The PDK used here is ASAP7 with modified .lib files: the timing, capacitance and power values were changed, while the .lef, .gds and wire RC files are unchanged. All results below are for the modified .lib, and differ from what the original PDK gives.

$ cat src/rtl/stopwatch_ctrl_pkg.sv
// Shared definitions for the stopwatch control sequencer: state encoding and defaults.
package stopwatch_ctrl_pkg;

  typedef enum logic [2:0] {
    ST_CLEAR = 3'd0,
    ST_IDLE  = 3'd1,
    ST_RUN   = 3'd2,
    ST_PAUSE = 3'd3,
    ST_LAP   = 3'd4
  } state_t;

  localparam int unsigned TICK_HZ_DEFAULT = 100;

  // RUN and LAP both keep the chain counting; LAP only freezes the display.
  function automatic logic is_counting(input state_t s);
    return (s == ST_RUN) || (s == ST_LAP);
  endfunction

endpackage

$ cat src/rtl/stopwatch_ctrl_button_conditioner.sv
// Raw push-button to single-cycle press pulse: 2-FF synchroniser, debounce, rising-edge detect.
module button_conditioner #(
  parameter int unsigned DEBOUNCE_CYCLES = 10_000
) (
  input  logic i_clk,
  input  logic i_rst_n,
  input  logic i_btn,
  output logic o_pulse
);

  localparam int unsigned CW = (DEBOUNCE_CYCLES < 2) ? 1 : $clog2(DEBOUNCE_CYCLES);
  localparam logic [CW-1:0] CNT_LAST = CW'(DEBOUNCE_CYCLES - 1);

  logic          r_sync1;
  logic          r_sync2;
  logic          r_level;
  logic          r_level_d;
  logic [CW-1:0] r_cnt;

  always_ff @(posedge i_clk or negedge i_rst_n) begin
    if (!i_rst_n) begin
      r_sync1   <= 1'b0;
      r_sync2   <= 1'b0;
      r_level   <= 1'b0;
      r_level_d <= 1'b0;
      r_cnt     <= '0;
    end else begin
      r_sync1   <= i_btn;
      r_sync2   <= r_sync1;
      r_level_d <= r_level;
      // Any cycle where the input agrees with the accepted level restarts the count.
      if (r_sync2 == r_level) begin
        r_cnt <= '0;
      end else if (r_cnt == CNT_LAST) begin
        r_level <= r_sync2;
        r_cnt   <= '0;
      end else begin
        r_cnt <= r_cnt + 1'b1;
      end
    end
  end

  assign o_pulse = r_level & ~r_level_d;

endmodule

$ cat src/rtl/stopwatch_ctrl.sv
// Stopwatch control sequencer: button conditioning, 100 Hz prescaler and RUN/PAUSE/LAP/CLEAR FSM.
module stopwatch_ctrl
  import stopwatch_ctrl_pkg::*;
#(
  parameter int unsigned CLK_HZ          = 10_000_000,
  parameter int unsigned TICK_HZ         = TICK_HZ_DEFAULT,
  parameter int unsigned DEBOUNCE_CYCLES = 10_000,
  localparam int unsigned DIV            = CLK_HZ / TICK_HZ,
  localparam int unsigned PW             = $clog2(DIV)
) (
  input  logic          clk,
  input  logic          res_n,
  input  logic          btn_start_stop,
  input  logic          btn_lap_reset,
  output logic          chain_ena,
  output logic          chain_res,
  output logic          freeze,
  output logic          running,
  output state_t        o_dbg_state,
  output logic [PW-1:0] o_dbg_pcnt
);

  localparam logic [PW-1:0] PCNT_MAX = PW'(DIV - 1);

  state_t        r_state;
  state_t        w_state_nxt;
  logic [PW-1:0] r_pcnt;
  logic          w_ss;
  logic          w_lr;

  button_conditioner #(.DEBOUNCE_CYCLES(DEBOUNCE_CYCLES)) u_btn_ss (
    .i_clk   (clk),
    .i_rst_n (res_n),
    .i_btn   (btn_start_stop),
    .o_pulse (w_ss)
  );

  button_conditioner #(.DEBOUNCE_CYCLES(DEBOUNCE_CYCLES)) u_btn_lr (
    .i_clk   (clk),
    .i_rst_n (res_n),
    .i_btn   (btn_lap_reset),
    .o_pulse (w_lr)
  );

  always_ff @(posedge clk or negedge res_n) begin
    if (!res_n) begin
      r_state <= ST_CLEAR;
    end else begin
      r_state <= w_state_nxt;
    end
  end

  // start_stop is tested first everywhere, so it wins over a simultaneous lap_reset.
  always_comb begin
    w_state_nxt = r_state;
    case (r_state)
      ST_CLEAR: w_state_nxt = ST_IDLE;
      ST_IDLE:  if (w_ss) w_state_nxt = ST_RUN;
      ST_RUN: begin
        if (w_ss)      w_state_nxt = ST_PAUSE;
        else if (w_lr) w_state_nxt = ST_LAP;
      end
      ST_LAP: begin
        if (w_ss)      w_state_nxt = ST_PAUSE;
        else if (w_lr) w_state_nxt = ST_RUN;
      end
      ST_PAUSE: begin
        if (w_ss)      w_state_nxt = ST_RUN;
        else if (w_lr) w_state_nxt = ST_CLEAR;
      end
      default: w_state_nxt = ST_CLEAR;
    endcase
  end

  // PAUSE keeps the partial tick so a resume continues the same centisecond.
  always_ff @(posedge clk or negedge res_n) begin
    if (!res_n) begin
      r_pcnt <= '0;
    end else if (is_counting(r_state)) begin
      r_pcnt <= (r_pcnt == PCNT_MAX) ? '0 : r_pcnt + 1'b1;
    end else if (r_state != ST_PAUSE) begin
      r_pcnt <= '0;
    end
  end

  assign chain_ena   = is_counting(r_state) && (r_pcnt == PCNT_MAX);
  assign chain_res   = (r_state == ST_CLEAR);
  assign freeze      = (r_state == ST_LAP);
  assign running     = is_counting(r_state);
  assign o_dbg_state = r_state;
  assign o_dbg_pcnt  = r_pcnt;

endmodule

$ cat config.mk
export PLATFORM = asap7
export DESIGN_NAME = stopwatch_ctrl
export DESIGN_NICKNAME = d
export VERILOG_FILES = /design/src/rtl/stopwatch_ctrl_pkg.sv /design/src/rtl/stopwatch_ctrl_button_conditioner.sv /design/src/rtl/stopwatch_ctrl.sv
export SDC_FILE = /design/constraint.sdc
export NUM_CORES = 1
export LEC_CHECK = 0
export ABC_AREA = 1
export BC_NLDM_LIB_FILES = /design/modified/asap7sc7p5t_AO_RVT_FF_nldm_211120.lib /design/modified/asap7sc7p5t_INVBUF_RVT_FF_nldm_220122.lib /design/modified/asap7sc7p5t_OA_RVT_FF_nldm_211120.lib /design/modified/asap7sc7p5t_SIMPLE_RVT_FF_nldm_211120.lib /design/modified/asap7sc7p5t_SEQ_RVT_FF_nldm_220123.lib
export BUFFER_PORTS_ARGS = -buffer_cell BUFx2_ASAP7_75t_R
export CORE_ASPECT_RATIO = 0.7
export CORE_MARGIN = 0.75
export CORE_UTILIZATION = 29
export CORNER = BC
export DETAILED_ROUTE_END_ITERATION = 8
export PLACE_DENSITY = 0.5
export SLEW_MARGIN = 5
export SYNTH_ARGS = -nofsm -noshare
export SYNTH_HDL_FRONTEND = slang
export SYNTH_SLANG_ARGS = --single-unit
$ cat constraint.sdc
# times in ps, capacitances in fF
create_clock -name clk -period 190 [get_ports clk]
set_input_delay 9.5 -clock clk [delete_from_list [all_inputs] [get_ports clk]]
set_output_delay 9.5 -clock clk [all_outputs]
set_load 3 [all_outputs]
$ cat asap7_excerpts/config.mk
# From asap7/config.mk (excerpt)
# A value set with ?= is a default, which the design's own settings replace.
export DONT_USE_CELLS          = *x1p*_ASAP7* *xp*_ASAP7*
export DONT_USE_CELLS          += SDF* ICG*
export MIN_ROUTING_LAYER       ?= M2
export MIN_CLK_ROUTING_LAYER   ?= M4
export MAX_ROUTING_LAYER       ?= M7
$ cat asap7_excerpts/tech.lef
# From asap7/lef/asap7_tech_1x_201209.lef (excerpt)
LAYER M2
  TYPE ROUTING ;
  DIRECTION HORIZONTAL ;
  WIDTH 0.018 ;
  PITCH 0.045 0.036 ;
END M2
LAYER M3
  TYPE ROUTING ;
  DIRECTION VERTICAL ;
  PITCH 0.036 ;
  WIDTH 0.018 ;
END M3
LAYER M4
  TYPE ROUTING ;
  DIRECTION HORIZONTAL ;
  PITCH 0.048 ;
  WIDTH 0.024 ;
END M4
LAYER M5
  TYPE ROUTING ;
  DIRECTION VERTICAL ;
  PITCH 0.048 ;
  WIDTH 0.024 ;
END M5
LAYER M6
  TYPE ROUTING ;
  DIRECTION HORIZONTAL ;
  PITCH 0.064 ;
  WIDTH 0.032 ;
END M6
LAYER M7
  TYPE ROUTING ;
  DIRECTION VERTICAL ;
  PITCH 0.064 ;
  WIDTH 0.032 ;
  TYPE ROUTING ;
  DIRECTION VERTICAL ;
END M7
# From asap7/lef/asap7sc7p5t_28_R_1x_220121a.lef (excerpt)
SITE asap7sc7p5t
  CLASS CORE ;
  SIZE 0.054 BY 0.270 ;
END asap7sc7p5t
$ cat asap7_excerpts/setRC.tcl
# From asap7/setRC.tcl (excerpt)
# kohm/um and fF/um, for estimates until the routed wires are extracted.
set_layer_rc -layer M2 -resistance 4.62311E-02 -capacitance 1.84542E-01
set_layer_rc -layer M3 -resistance 3.63251E-02 -capacitance 1.53955E-01
set_layer_rc -layer M4 -resistance 2.03083E-02 -capacitance 1.89434E-01
set_layer_rc -layer M5 -resistance 1.93005E-02 -capacitance 1.71593E-01
set_layer_rc -layer M6 -resistance 1.18619E-02 -capacitance 1.76146E-01
set_layer_rc -layer M7 -resistance 1.25311E-02 -capacitance 1.47030E-01
set_wire_rc -signal -resistance 3.23151E-02 -capacitance 1.73323E-01
set_wire_rc -clock -resistance 5.13971E-02 -capacitance 1.44549E-01
$ cat asap7_excerpts/modified/cells.lib
/* modified .lib: these are not the original PDK's values */
/* An excerpt, not the whole library; the values are the modified ones that the flow read. It holds,
   for a selection of cell families, the type with the most instances after synthesis. It also
   covers part of the worst setup path after synthesis. Delay tables are given for some arcs of that
   path, cut to the rows and columns near its slews and loads. Where several tables fit an arc's
   edges, the slowest sets its delay; tables that set no delay on this path are left out. The other
   tables are samples, cut to their first index points. All files have the units and conditions of
   the first. Other cells, attributes and tables are omitted. */
/* /design/modified/asap7sc7p5t_AO_RVT_FF_nldm_211120.lib (modified) */
library (asap7sc7p5t_AO_RVT_FF_nldm_211120) {
  delay_model : table_lookup;
  capacitive_load_unit (1,ff);
  leakage_power_unit : "1pW";
  time_unit : "1ps";
  voltage_unit : "1V";
  nom_voltage : 0.77;
  lu_table_template (delay_template_7x7_x1) {
    variable_1 : input_net_transition;
    variable_2 : total_output_net_capacitance;
  }
  cell (AOI21x1_ASAP7_75t_R) {
    area : 0.11664;
    leakage_power () {
      value : 37.1646;
    }
    pin (Y) {
      direction : output;
      function : "(!A1 * !B) + (!A2 * !B)";
      timing () {
        related_pin : "A1";
        timing_sense : negative_unate;
        timing_type : combinational;
        cell_rise (delay_template_7x7_x1) {
          index_1 ("5, 10");
          index_2 ("0.36, 0.72, 1.44");
          values ( \
            "5.37133, 6.30393, 8.08088", \
            "6.21752, 7.25429, 9.06201" \
          );
        }
      }
    }
    pin (A1) {
      direction : input;
      capacitance : 1.09102;
    }
    pin (A2) {
      direction : input;
      capacitance : 0.958998;
    }
    pin (B) {
      direction : input;
      capacitance : 1.09263;
    }
  }
}
/* /design/modified/asap7sc7p5t_INVBUF_RVT_FF_nldm_220122.lib (modified) */
library (asap7sc7p5t_INVBUF_RVT_FF_nldm_211120) {
  lu_table_template (delay_template_7x7_x1) {
    variable_1 : input_net_transition;
    variable_2 : total_output_net_capacitance;
  }
  cell (BUFx3_ASAP7_75t_R) {
    area : 0.08748;
    leakage_power () {
      value : 112.2;
    }
    pin (Y) {
      direction : output;
      function : "A";
      timing () {
        related_pin : "A";
        timing_sense : positive_unate;
        timing_type : combinational;
        cell_rise (delay_template_7x7_x1) {
          index_1 ("5, 10");
          index_2 ("1.44, 2.88, 5.76");
          values ( \
            "11.2511, 12.8726, 15.6834", \
            "12.734, 14.3343, 17.1345" \
          );
        }
      }
    }
    pin (A) {
      direction : input;
      capacitance : 0.631097;
    }
  }
  cell (INVx1_ASAP7_75t_R) {
    area : 0.04374;
    leakage_power () {
      value : 25.7668;
    }
    pin (Y) {
      direction : output;
      function : "!A";
    }
    pin (A) {
      direction : input;
      capacitance : 0.587996;
    }
  }
  cell (INVx4_ASAP7_75t_R) {
    area : 0.08748;
    pin (Y) {
      direction : output;
      function : "!A";
      timing () {
        related_pin : "A";
        timing_sense : negative_unate;
        timing_type : combinational;
        cell_rise (delay_template_7x7_x1) {
          index_1 ("20, 40, 80, 160");
          index_2 ("2.88, 5.76, 11.52");
          values ( \
            "10.961, 14.8806, 20.9278", \
            "14.5255, 19.7037, 27.845", \
            "19.4687, 26.5406, 37.3452", \
            "26.8258, 36.0618, 50.67" \
          );
        }
      }
    }
    pin (A) {
      direction : input;
      capacitance : 2.23024;
    }
  }
}
/* /design/modified/asap7sc7p5t_OA_RVT_FF_nldm_211120.lib (modified) */
library (asap7sc7p5t_OA_RVT_FF_nldm_211120) {
  lu_table_template (delay_template_7x7_x1) {
    variable_1 : input_net_transition;
    variable_2 : total_output_net_capacitance;
  }
  cell (OA21x2_ASAP7_75t_R) {
    area : 0.10206;
    pin (Y) {
      direction : output;
      function : "(A1 * B) + (A2 * B)";
      timing () {
        related_pin : "B";
        timing_sense : positive_unate;
        timing_type : combinational;
        when : "(A1 * !A2)";
        cell_rise (delay_template_7x7_x1) {
          index_1 ("5, 10, 20");
          index_2 ("1.44, 2.88");
          values ( \
            "15.0852, 17.4575", \
            "15.939, 18.3098", \
            "17.6064, 19.9739" \
          );
        }
      }
    }
    pin (A1) {
      direction : input;
      capacitance : 0.748212;
    }
    pin (A2) {
      direction : input;
      capacitance : 0.784673;
    }
    pin (B) {
      direction : input;
      capacitance : 0.769948;
    }
  }
  cell (OAI21x1_ASAP7_75t_R) {
    area : 0.11664;
    leakage_power () {
      value : 76.9227;
    }
    pin (Y) {
      direction : output;
      function : "(!A1 * !A2) + (!B)";
    }
    pin (A1) {
      direction : input;
      capacitance : 1.49944;
    }
    pin (A2) {
      direction : input;
      capacitance : 1.30549;
    }
    pin (B) {
      direction : input;
      capacitance : 1.66846;
    }
  }
}
/* /design/modified/asap7sc7p5t_SIMPLE_RVT_FF_nldm_211120.lib (modified) */
library (asap7sc7p5t_SIMPLE_RVT_FF_nldm_250407) {
  lu_table_template (delay_template_7x7) {
    variable_1 : input_net_transition;
    variable_2 : total_output_net_capacitance;
  }
  power_lut_template (power_template_7x7) {
    variable_1 : input_transition_time;
    variable_2 : total_output_net_capacitance;
  }
  cell (AND2x2_ASAP7_75t_R) {
    area : 0.08748;
    pin (Y) {
      direction : output;
      function : "(A * B)";
      timing () {
        related_pin : "A";
        timing_sense : positive_unate;
        timing_type : combinational;
        cell_rise (delay_template_7x7) {
          index_1 ("5, 10, 20");
          index_2 ("1.44, 2.88, 5.76");
          values ( \
            "13.3404, 15.6247, 19.5651", \
            "14.2309, 16.513, 20.4482", \
            "15.82, 18.1142, 22.061" \
          );
        }
      }
    }
    pin (A) {
      direction : input;
      capacitance : 0.559872;
    }
    pin (B) {
      direction : input;
      capacitance : 0.571241;
    }
  }
  cell (AND3x1_ASAP7_75t_R) {
    area : 0.08748;
    cell_leakage_power : 41.2687;
    leakage_power () {
      value : 41.2687;
    }
    pin (Y) {
      direction : output;
      function : "(A * B * C)";
    }
    pin (A) {
      direction : input;
      capacitance : 0.646789;
    }
    pin (B) {
      direction : input;
      capacitance : 0.606323;
    }
    pin (C) {
      direction : input;
      capacitance : 0.638963;
    }
  }
  cell (NAND2x1_ASAP7_75t_R) {
    area : 0.08748;
    cell_leakage_power : 33.5905;
    leakage_power () {
      value : 33.5905;
    }
    pin (Y) {
      direction : output;
      function : "(!A) + (!B)";
      timing () {
        related_pin : "B";
        timing_sense : negative_unate;
        timing_type : combinational;
        cell_rise (delay_template_7x7) {
          index_1 ("20, 40");
          index_2 ("0.72, 1.44, 2.88");
          values ( \
            "8.63973, 11.0424, 14.8477", \
            "11.4635, 14.6114, 19.6071" \
          );
        }
      }
      internal_power () {
        related_pin : "B";
        rise_power (power_template_7x7) {
          index_1 ("5, 10, 20");
          index_2 ("0.72, 1.44, 2.88");
          values ( \
            "0.401438, 0.438901, 0.473179", \
            "0.366135, 0.398638, 0.436444", \
            "0.353654, 0.373099, 0.399185" \
          );
        }
      }
    }
    pin (A) {
      direction : input;
      capacitance : 0.873974;
    }
    pin (B) {
      direction : input;
      capacitance : 0.875246;
    }
  }
  cell (NOR2x1_ASAP7_75t_R) {
    area : 0.08748;
    cell_leakage_power : 27.9825;
    leakage_power () {
      value : 27.9825;
    }
    pin (Y) {
      direction : output;
      function : "(!A * !B)";
      timing () {
        related_pin : "B";
        timing_sense : negative_unate;
        timing_type : combinational;
        cell_fall (delay_template_7x7) {
          index_1 ("10, 20, 40");
          index_2 ("1.44, 2.88");
          values ( \
            "7.71147, 10.6923", \
            "9.71253, 13.2688", \
            "12.3394, 17.0063" \
          );
        }
      }
      internal_power () {
        related_pin : "B";
        rise_power (power_template_7x7) {
          index_1 ("5, 10, 20");
          index_2 ("0.72, 1.44");
          values ( \
            "0.646882, 0.661832", \
            "0.630261, 0.642659", \
            "0.627324, 0.633615" \
          );
        }
      }
    }
    pin (A) {
      direction : input;
      capacitance : 1.22017;
    }
    pin (B) {
      direction : input;
      capacitance : 1.23669;
    }
  }
  cell (OR2x2_ASAP7_75t_R) {
    area : 0.08748;
    cell_leakage_power : 49.1275;
    leakage_power () {
      value : 49.1275;
    }
    pin (Y) {
      direction : output;
      function : "(A) + (B)";
      timing () {
        related_pin : "A";
        timing_sense : positive_unate;
        timing_type : combinational;
        cell_rise (delay_template_7x7) {
          index_1 ("5, 10, 20");
          index_2 ("1.44, 2.88, 5.76");
          values ( \
            "11.7126, 13.644, 17.0487", \
            "12.9924, 14.9188, 18.3298", \
            "15.4044, 17.3307, 20.7327" \
          );
        }
      }
    }
    pin (A) {
      direction : input;
      capacitance : 0.574119;
    }
    pin (B) {
      direction : input;
      capacitance : 0.572042;
    }
  }
  cell (TIEHIx1_ASAP7_75t_R) {
    area : 0.04374;
    cell_leakage_power : 0.467017;
    leakage_power () {
      value : 0.467017;
    }
    pin (H) {
      direction : output;
      function : "1";
    }
  }
  cell (XOR2x2_ASAP7_75t_R) {
    area : 0.16038;
    cell_leakage_power : 124.599;
    leakage_power () {
      value : 124.599;
    }
    pin (Y) {
      direction : output;
      function : "(A * !B) + (!A * B)";
      timing () {
        related_pin : "A";
        timing_sense : non_unate;
        timing_type : combinational;
        cell_rise (delay_template_7x7) {
          index_1 ("5, 10, 20");
          index_2 ("1.44, 2.88");
          values ( \
            "30.2775, 33.666", \
            "32.2007, 35.5947", \
            "35.5456, 38.9424" \
          );
        }
      }
    }
    pin (A) {
      direction : input;
      capacitance : 1.06553;
    }
    pin (B) {
      direction : input;
      capacitance : 1.15746;
    }
  }
}
/* /design/modified/asap7sc7p5t_SEQ_RVT_FF_nldm_220123.lib (modified) */
library (asap7sc7p5t_SEQ_RVT_FF_nldm_220123) {
  lu_table_template (delay_template_7x7) {
    variable_1 : input_net_transition;
    variable_2 : total_output_net_capacitance;
  }
  power_lut_template (passive_power_template_7x1) {
    variable_1 : input_transition_time;
  }
  cell (DFFASRHQNx1_ASAP7_75t_R) {
    area : 0.37908;
    leakage_power () {
      value : 135.376;
    }
    pin (QN) {
      direction : output;
      function : "IQN";
      timing () {
        related_pin : "CLK";
        timing_sense : non_unate;
        timing_type : rising_edge;
        cell_fall (delay_template_7x7) {
          index_1 ("5, 10");
          index_2 ("5.76, 11.52");
          values ( \
            "58.6455, 74.8027", \
            "60.2419, 76.3985" \
          );
        }
      }
    }
    pin (CLK) {
      direction : input;
      capacitance : 0.402522;
      internal_power () {
        when : "(!D * !RESETN * !SETN * !QN)";
        rise_power (passive_power_template_7x1) {
          index_1 ("5, 10");
          values ( \
            "0.351225, 0.346143" \
          );
        }
      }
    }
    pin (D) {
      direction : input;
      capacitance : 0.498743;
    }
    pin (RESETN) {
      direction : input;
      capacitance : 0.642327;
    }
    pin (SETN) {
      direction : input;
      capacitance : 0.931568;
    }
    ff (IQN,IQNN) {
      clear : "!SETN";
      clocked_on : "CLK";
      next_state : "!D";
      preset : "!RESETN";
    }
  }
}
(results with the modified .lib)
======== Yosys cells after proc, flatten, opt, wreduce, memory -nomap -nowiden ========
Cells that the tools add are included.
operators by class
  $add $sub $neg .......................... 3
  $mul .................................... 0
  divide/modulo/power cells ............... 0
  $lt $le $gt $ge ......................... 0
  equality and inequality tests ........... 14
  shift operators ......................... 0
  mux-type cells .......................... 15
  bitwise logic cells ..................... 6
  reductions and logical operators ........ 7
operators by type and width
  kind                                                             count
  14-bit two-way mux                                               4
  17-bit two-way mux                                               3
  14-bit by 1-bit adder with 14-bit output, second input constant  2
  14-bit == test, second input constant                            2
  3-bit two-way mux                                                7
  17-bit by 1-bit adder with 17-bit output, second input constant  1
  17-bit == test, second input constant                            1
  3-bit one-hot mux with 5 select lines                            1
  3-bit by 1-bit != test with 1-bit output, second input constant  3
  3-bit by 2-bit == test with 1-bit output, second input constant  2
  1-bit inverter                                                   4
  2-bit AND reduction                                              2
  4-bit AND reduction                                              1
  3-bit by 1-bit == test with 1-bit output, second input constant  1
  3-bit == test, second input constant                             1
  3-bit logical NOT                                                1
  3-bit by 2-bit != test with 1-bit output, second input constant  1
  1-bit bitwise AND                                                2
  1-bit == test                                                    2
  2-bit by 1-bit != test with 1-bit output, second input constant  1
  2-bit nonzero test                                               1
  1-bit logical AND                                                1
  1-bit logical OR                                                 1
storage, ports and cells
  register bits ........................... 56
  bits in latches ......................... 0
  memory bits (writable) .................. 0
  memory bits (read-only) ................. 0
  input bits .............................. 4
  output and inout bits ................... 24
  logic and storage cells ................. 57
  memories ................................ 0

======== Logic depth before layout (Yosys ltp) ========
  depth after elaboration ................. 5
  mapped depth ............................ 9
  depth with buffers taken out ............ 8

======== Modules after synthesis ========
From an unflattened synthesis, not the netlist that was laid out.
second synthesis, totals
  cells, all modules ...................... 393
  area, all modules ....................... 53.902 um^2
by module, submodules not included
  module              instances  cells an instance  area an instance (um^2)  sequential area each (um^2)
  button_conditioner  2          99                 14.653                   6.823
  stopwatch_ctrl      1          195                24.596                   7.582

======== Worst setup path before layout ========
Ideal clock, no wire load.
  path kind ............................... reg2reg
  start point ............................. register r_state[0] (netlist: o_dbg_state[0])
  end point ............................... register r_pcnt[5] (netlist: o_dbg_pcnt[5])
  setup time .............................. 15.1 ps
  data arrival time ....................... 156.6 ps
  required time ........................... 174.9 ps
  setup slack ............................. 18.2 ps
  cell stages (with the launch flop) ...... 8
  buffers on the path ..................... 0
  clock period less this slack ............ 171.8 ps
  cell sequence ........................... DFFASRHQNx1 > INVx4 > NAND2x2 > NOR2x2 > NOR2x1 > NAND2x1 > OA21x2 > AND2x2
between the ends
  word-level cells in the longest chain between the ends .. 3
  elaborated cells between the ends (all ways) .. 6
  those cells by class .................... 3 x eq/ne; 1 x mux; 2 x reduce/logical
RTL lines
  what                                                                       line                      RTL
  start, declared                                                            stopwatch_ctrl.sv:25      state_t r_state;
  start signal, assigned                                                     stopwatch_ctrl.sv:49      r_state <= w_state_nxt;
  3-bit by 2-bit == test with 1-bit output or 3-bit == test (tied branches)  stopwatch_ctrl_pkg.sv:16  return (s == ST_RUN) || (s == ST_LAP);
  1-bit logical OR                                                           stopwatch_ctrl_pkg.sv:16
  17-bit two-way mux or 2-bit nonzero test (tied branches)                   --
  end signal, assigned                                                       stopwatch_ctrl.sv:80      r_pcnt <= (r_pcnt == PCNT_MAX) ? '0 : r_pcnt + 1'b1;
  end, declared                                                              stopwatch_ctrl.sv:27      logic [PW-1:0] r_pcnt;
Several ways; a longest one is shown, not always the timed one.
A chain may end at the register's enable or synchronous reset.

======== Worst setup path in the final report ========
  start point ............................. register r_state[0] (netlist: o_dbg_state[0])
  end point ............................... output port chain_ena
between the ends
  word-level cells in the longest chain between the ends .. 3
  elaborated cells between the ends (all ways) .. 4
  those cells by class .................... 2 x eq/ne; 2 x reduce/logical
RTL lines
  what                                                                       line                      RTL
  3-bit by 2-bit == test with 1-bit output or 3-bit == test (tied branches)  stopwatch_ctrl_pkg.sv:16
  1-bit logical OR *                                                         stopwatch_ctrl_pkg.sv:16
  1-bit logical AND *                                                        stopwatch_ctrl.sv:86      assign chain_ena = is_counting(r_state) && (r_pcnt == PCNT_MAX);
  end, declared                                                              stopwatch_ctrl.sv:15      output logic chain_ena,
Every way passes the cells marked *; elsewhere a longest branch is shown, timed or not.

======== Cells and area after synthesis, for the excerpt's cell types ========
cells by type
  library cell      count  total area (um^2)
  NAND2x1           72     6.299
  DFFASRHQNx1       56     21.228
  NOR2x1            50     4.374
  INVx1             37     1.618
  AND3x1            19     1.662
  AOI21x1           18     2.100
  AND2x2            17     1.487
  OAI21x1           9      1.050
  OA21x2            7      0.714
  XOR2x2            5      0.802
  OR2x2             4      0.350
  BUFx3             3      0.262
  INVx4             3      0.262
  TIEHIx1           1      0.044
  other types (16)  76     9.302
  all cells         377    51.555

======== Cell delays on the worst setup path before layout ========
Ideal clock, no wire load.
launch
  path kind ............................... reg2reg
  clock arrival at the launching flip-flop .. 0.0 ps
arcs
  library cell  pins       edge in and out  input transition (ps)  fanout  load (fF)  arc delay (ps)  output arrival (ps)
  DFFASRHQNx1   CLK -> QN  rise -> fall     0.0                    4       7.08       60.8            60.8
  INVx4         A -> Y     fall -> rise     48.4                   2       4.80       19.3            80.0
  NAND2x2       B -> Y     rise -> fall     23.5                   2       3.27       9.5             89.6
  NOR2x2        B -> Y     fall -> rise     14.0                   8       8.40       15.4            105.0
  NOR2x1        B -> Y     rise -> fall     24.4                   3       2.76       13.8            118.7
  NAND2x1       B -> Y     fall -> rise     21.1                   2       1.32       10.8            129.6
  OA21x2        B -> Y     rise -> rise     13.1                   1       0.56       15.0            144.6
  AND2x2        A -> Y     rise -> rise     6.3                    1       0.50       12.1            156.6
at the end point
  data arrival time ....................... 156.6 ps
  required time ........................... 174.9 ps
  setup slack ............................. 18.2 ps

(results with the modified .lib)
==> results by group <==
Outcome
  – Status: complete, but fails checks
  – Failing checks: hold timing

Setup path
  – Worst Path Max Fanout: 4
  – CP max-delay cell: DFFASRHQNx1
  – CP max stage delay: 51 ps
  – CP endpoint kind: primary output
  – Worst path required time: 181 ps
  – Worst path most repeated cell: BUFx3
  – Setup CP Type: register to primary output
  – Critical path origin: o_dbg_state[0]
  – Startpoint Class: register
  – Worst-path cell chain: BUFx3, NAND2x2, NOR2x2, OR2x2, AND3x1, BUFx3
  – Crit Reg-Reg Startpoint: o_dbg_state[0]
  – CP delay by family, top: flip-flops
  – Critical Path AT: 174 ps
  – WP buf/inv: 2

Timing
  – Fin crit period: 184 ps
  – Slew headroom: 82.3%
  – Final Hold Fails: 5
  – RSZ-0062 raised after global routing: no
  – F_max: 5.45 GHz
  – Final setup vio count: 0
  – Final Slew Violations: 0
  – Post-route setup TNS: 0 ps
  – Tcrit/Tclk final: 96.6%
  – Worst setup margin: 6.39 ps
  – Hold Slack: -5.65 ps
  – Clk_skew: 2.82 ps
  – Worst Tran Pin Value: 56.7 ps

Power
  – Pwr Total: 0.582 mW
  – PwrDens: 9330 nW/um2
  – Maximum vdd drop: 0.00426 V
  – P_leak: 21.7 nW

Cells and area
  – Share of cells above drive strength 1: 28.7%
  – Area Overhead vs Synth: 21.1%
  – Fill cells: 886
  – ANT cells: 0
  – Count of nets after finishing: 508
  – Commonest non-fill, non-tap cell in the layout: NAND2x1
  – Core Util, Final: 35.4%
  – Most frequent cells in the layout: NAND2x1 (71), DFFASRHQNx1 (56), TIEHIx1 (56), NOR2x1 (49), BUFx2 (37)

Logic synthesis
  – Post-synthesis xor/xnor area fraction: 1.87%
  – Async S/R FF share, synth: 100%
  – Synth Register Bits: 56
  – Gate Count Post-Synth: 377
  – Post-Synthesis Cell Area: 51.6 um2
  – Sequential fraction of the synthesis area: 41.2%
  – Synth Flop Type: DFFASRHQNx1
  – Syn_area_per_cell: 0.137 um2
  – Synthesis warning total: 1
  – Main combinational cell family by area after synthesis: simple AND/OR/NAND/NOR gates
  – Largest area contributor in the netlist: DFFASRHQNx1
  – Synth top area cells: DFFASRHQNx1 (41%), NAND2x1 (12%), NOR2x1 (8.5%)
  – Simple-gate share of the synthesized area: 40.6%
  – Adder-cell share of the synthesized area: 0%
  – Synth top area share: 41.2%
  – Compound-cell area share of the yosys netlist: 10.1%
  – Netlist cell types: 30

Detailed routing
  – DRT Pass-1 Iters: 4
  – Post-route ant nets: 0
  – WL/cell: 1.67 um
  – Final WL: 980 um
  – Via density: 5.98
  – Residual DRC: 0
  – 1st-iter DRT viols: 35
  – Total number of vias: 3509

GRT
  – Total GRT Usage: 5.69%
  – GR Overflow Total: 0
  – Number of global-route vias before repair: 3209
  – First-pass GRT wire length: 1.60 mm
  – Largest net degree at the start of global routing: 36

Floorplan
  – Initial core utilization: 29.2%
  – Die area: 221 um2
  – FP Rows: 41
  – Die width: 17.4 um
  – Die height: 12.7 um
  – I/O pins: 28
  – Core ar.: 176 um2

CTS
  – Max clock buf depth: 2
  – CTS clk-pin slew, worst paths: 22 ps
  – CTS root buffer: BUFx4
  – TritonCTS clock tree: built
  – H-tree Lvls: 2
  – Total CTS buffers: 5
  – Skew-Pair Late Insertion Delay: 44 ps
  – Clk sink count: 56

Flow run
  – Max-cap violations: 0

Place
  – Final HPWL DP: 738 um
  – Port Buffers: 27
  – RePlAce Congestion: 0.530
  – Place WS: 9.70 ps

Hold path
  – Hold WC Path Type: primary input to asynchronous set/reset pin
-- layer usage --
layer / GRT usage (%) / vias to the layer above / wire length [um] / share of wire, %
M5: 1.22 / 0 / 15 / 1.5
M7: 0 / - / 0 / 0
M6: 0 / 0 / 0 / 0
M2: 15.3 / 1978 / 473 / 48
M3: 9.90 / 122 / 431 / 44
M4: 1.66 / 23 / 59 / 6.0
M1: - / 1386 / - / -
-- final cells by class --
| class | count | area [um2] | area share, % |
|---|---|---|---|
| Sequential cell | 56 | 21.2 | 34.0 |
| Tie cell | 56 | 2.45 | 3.92 |
| Tap cell | 82 | 2.39 | 3.83 |
| Clock inverter | 2 | 0.160 | 0.257 |
| Clock buffer | 6 | 0.656 | 1.05 |
| Inverter | 49 | 2.45 | 3.92 |
| Multi-Input combinational cell | 263 | 27.2 | 43.6 |
| Timing Repair Buffer | 73 | 5.90 | 9.46 |
-- power breakdown --
part / total, mW / switching, mW / internal, mW
logic: 0.0484 / 0.0281 / 0.0202
clock network: 0.257 / 0.133 / 0.124
registers: 0.277 / 0.00450 / 0.272
total: 0.582 / 0.165 / 0.417
-- metrics by stage --
step	instances	hold WS [ps]	instance area (um2)
final	587	-5.65	62.4
after global routing	587	1.76	62.4
after CTS	578	0.398	61.5
after detailed placement	544	9.75	58.6
after global placement	544	9.75	58.6
after floorplan	432	-8.08	54.0
-- registers in the layout, indices dropped and copies added, names as in the netlist, 3 cells and up --
name and flops:
o_dbg_state 3, u_btn_ss.r_cnt 14, u_btn_lr.r_cnt 14, o_dbg_pcnt 17
-- cells in the mapped netlist (all sizes together) (7+ instances only) --
cell and instances:
AND2 17, AND3 19, AO21 11, AOI21 18, BUF 8, DFFASRHQN 56, INV 49, NAND2 79
NAND3 15, NOR2 56, NOR3 7, OA21 7, OAI21 9
-- cell families after synthesis --
| kind of cell | count (synthesis) |
|---|---|
| AO/OA/AOI/OAI | 47 |
| AND/OR/NAND/NOR | 210 |
| buffers and inverters | 57 |
| flip-flops | 56 |
| XOR/XNOR | 6 |
| other | 1 |
-- path summary, 6_finish.rpt --
kind                       cells past startpoint                to  slack (ps)
setup / recovery                               6         chain_ena           6
hold / removal                                 4    o_dbg_pcnt[12]          -6
setup reg to reg                               9     o_dbg_pcnt[5]          14
hold reg to reg                                1  u_btn_ss.r_sync2          34
max in group asynchronous                      4     o_dbg_pcnt[2]         170
min in group clk                               5  u_btn_lr.r_sync1           7
-- tightest hold or removal path, stage by stage --
cell	delay [ps]
BUFx2	9
BUFx2	11
BUFx2	14
BUFx6f	19
-- what timing repair did --
action,in CTS,in global routing
endpoints found under the hold margin,23,0
pin swaps,2,3
endpoints found under the setup margin,2,1
setup buffers,15,9
hold buffers,11,0
gates resized for setup,2,3
(Power assumes the default switching activity.)
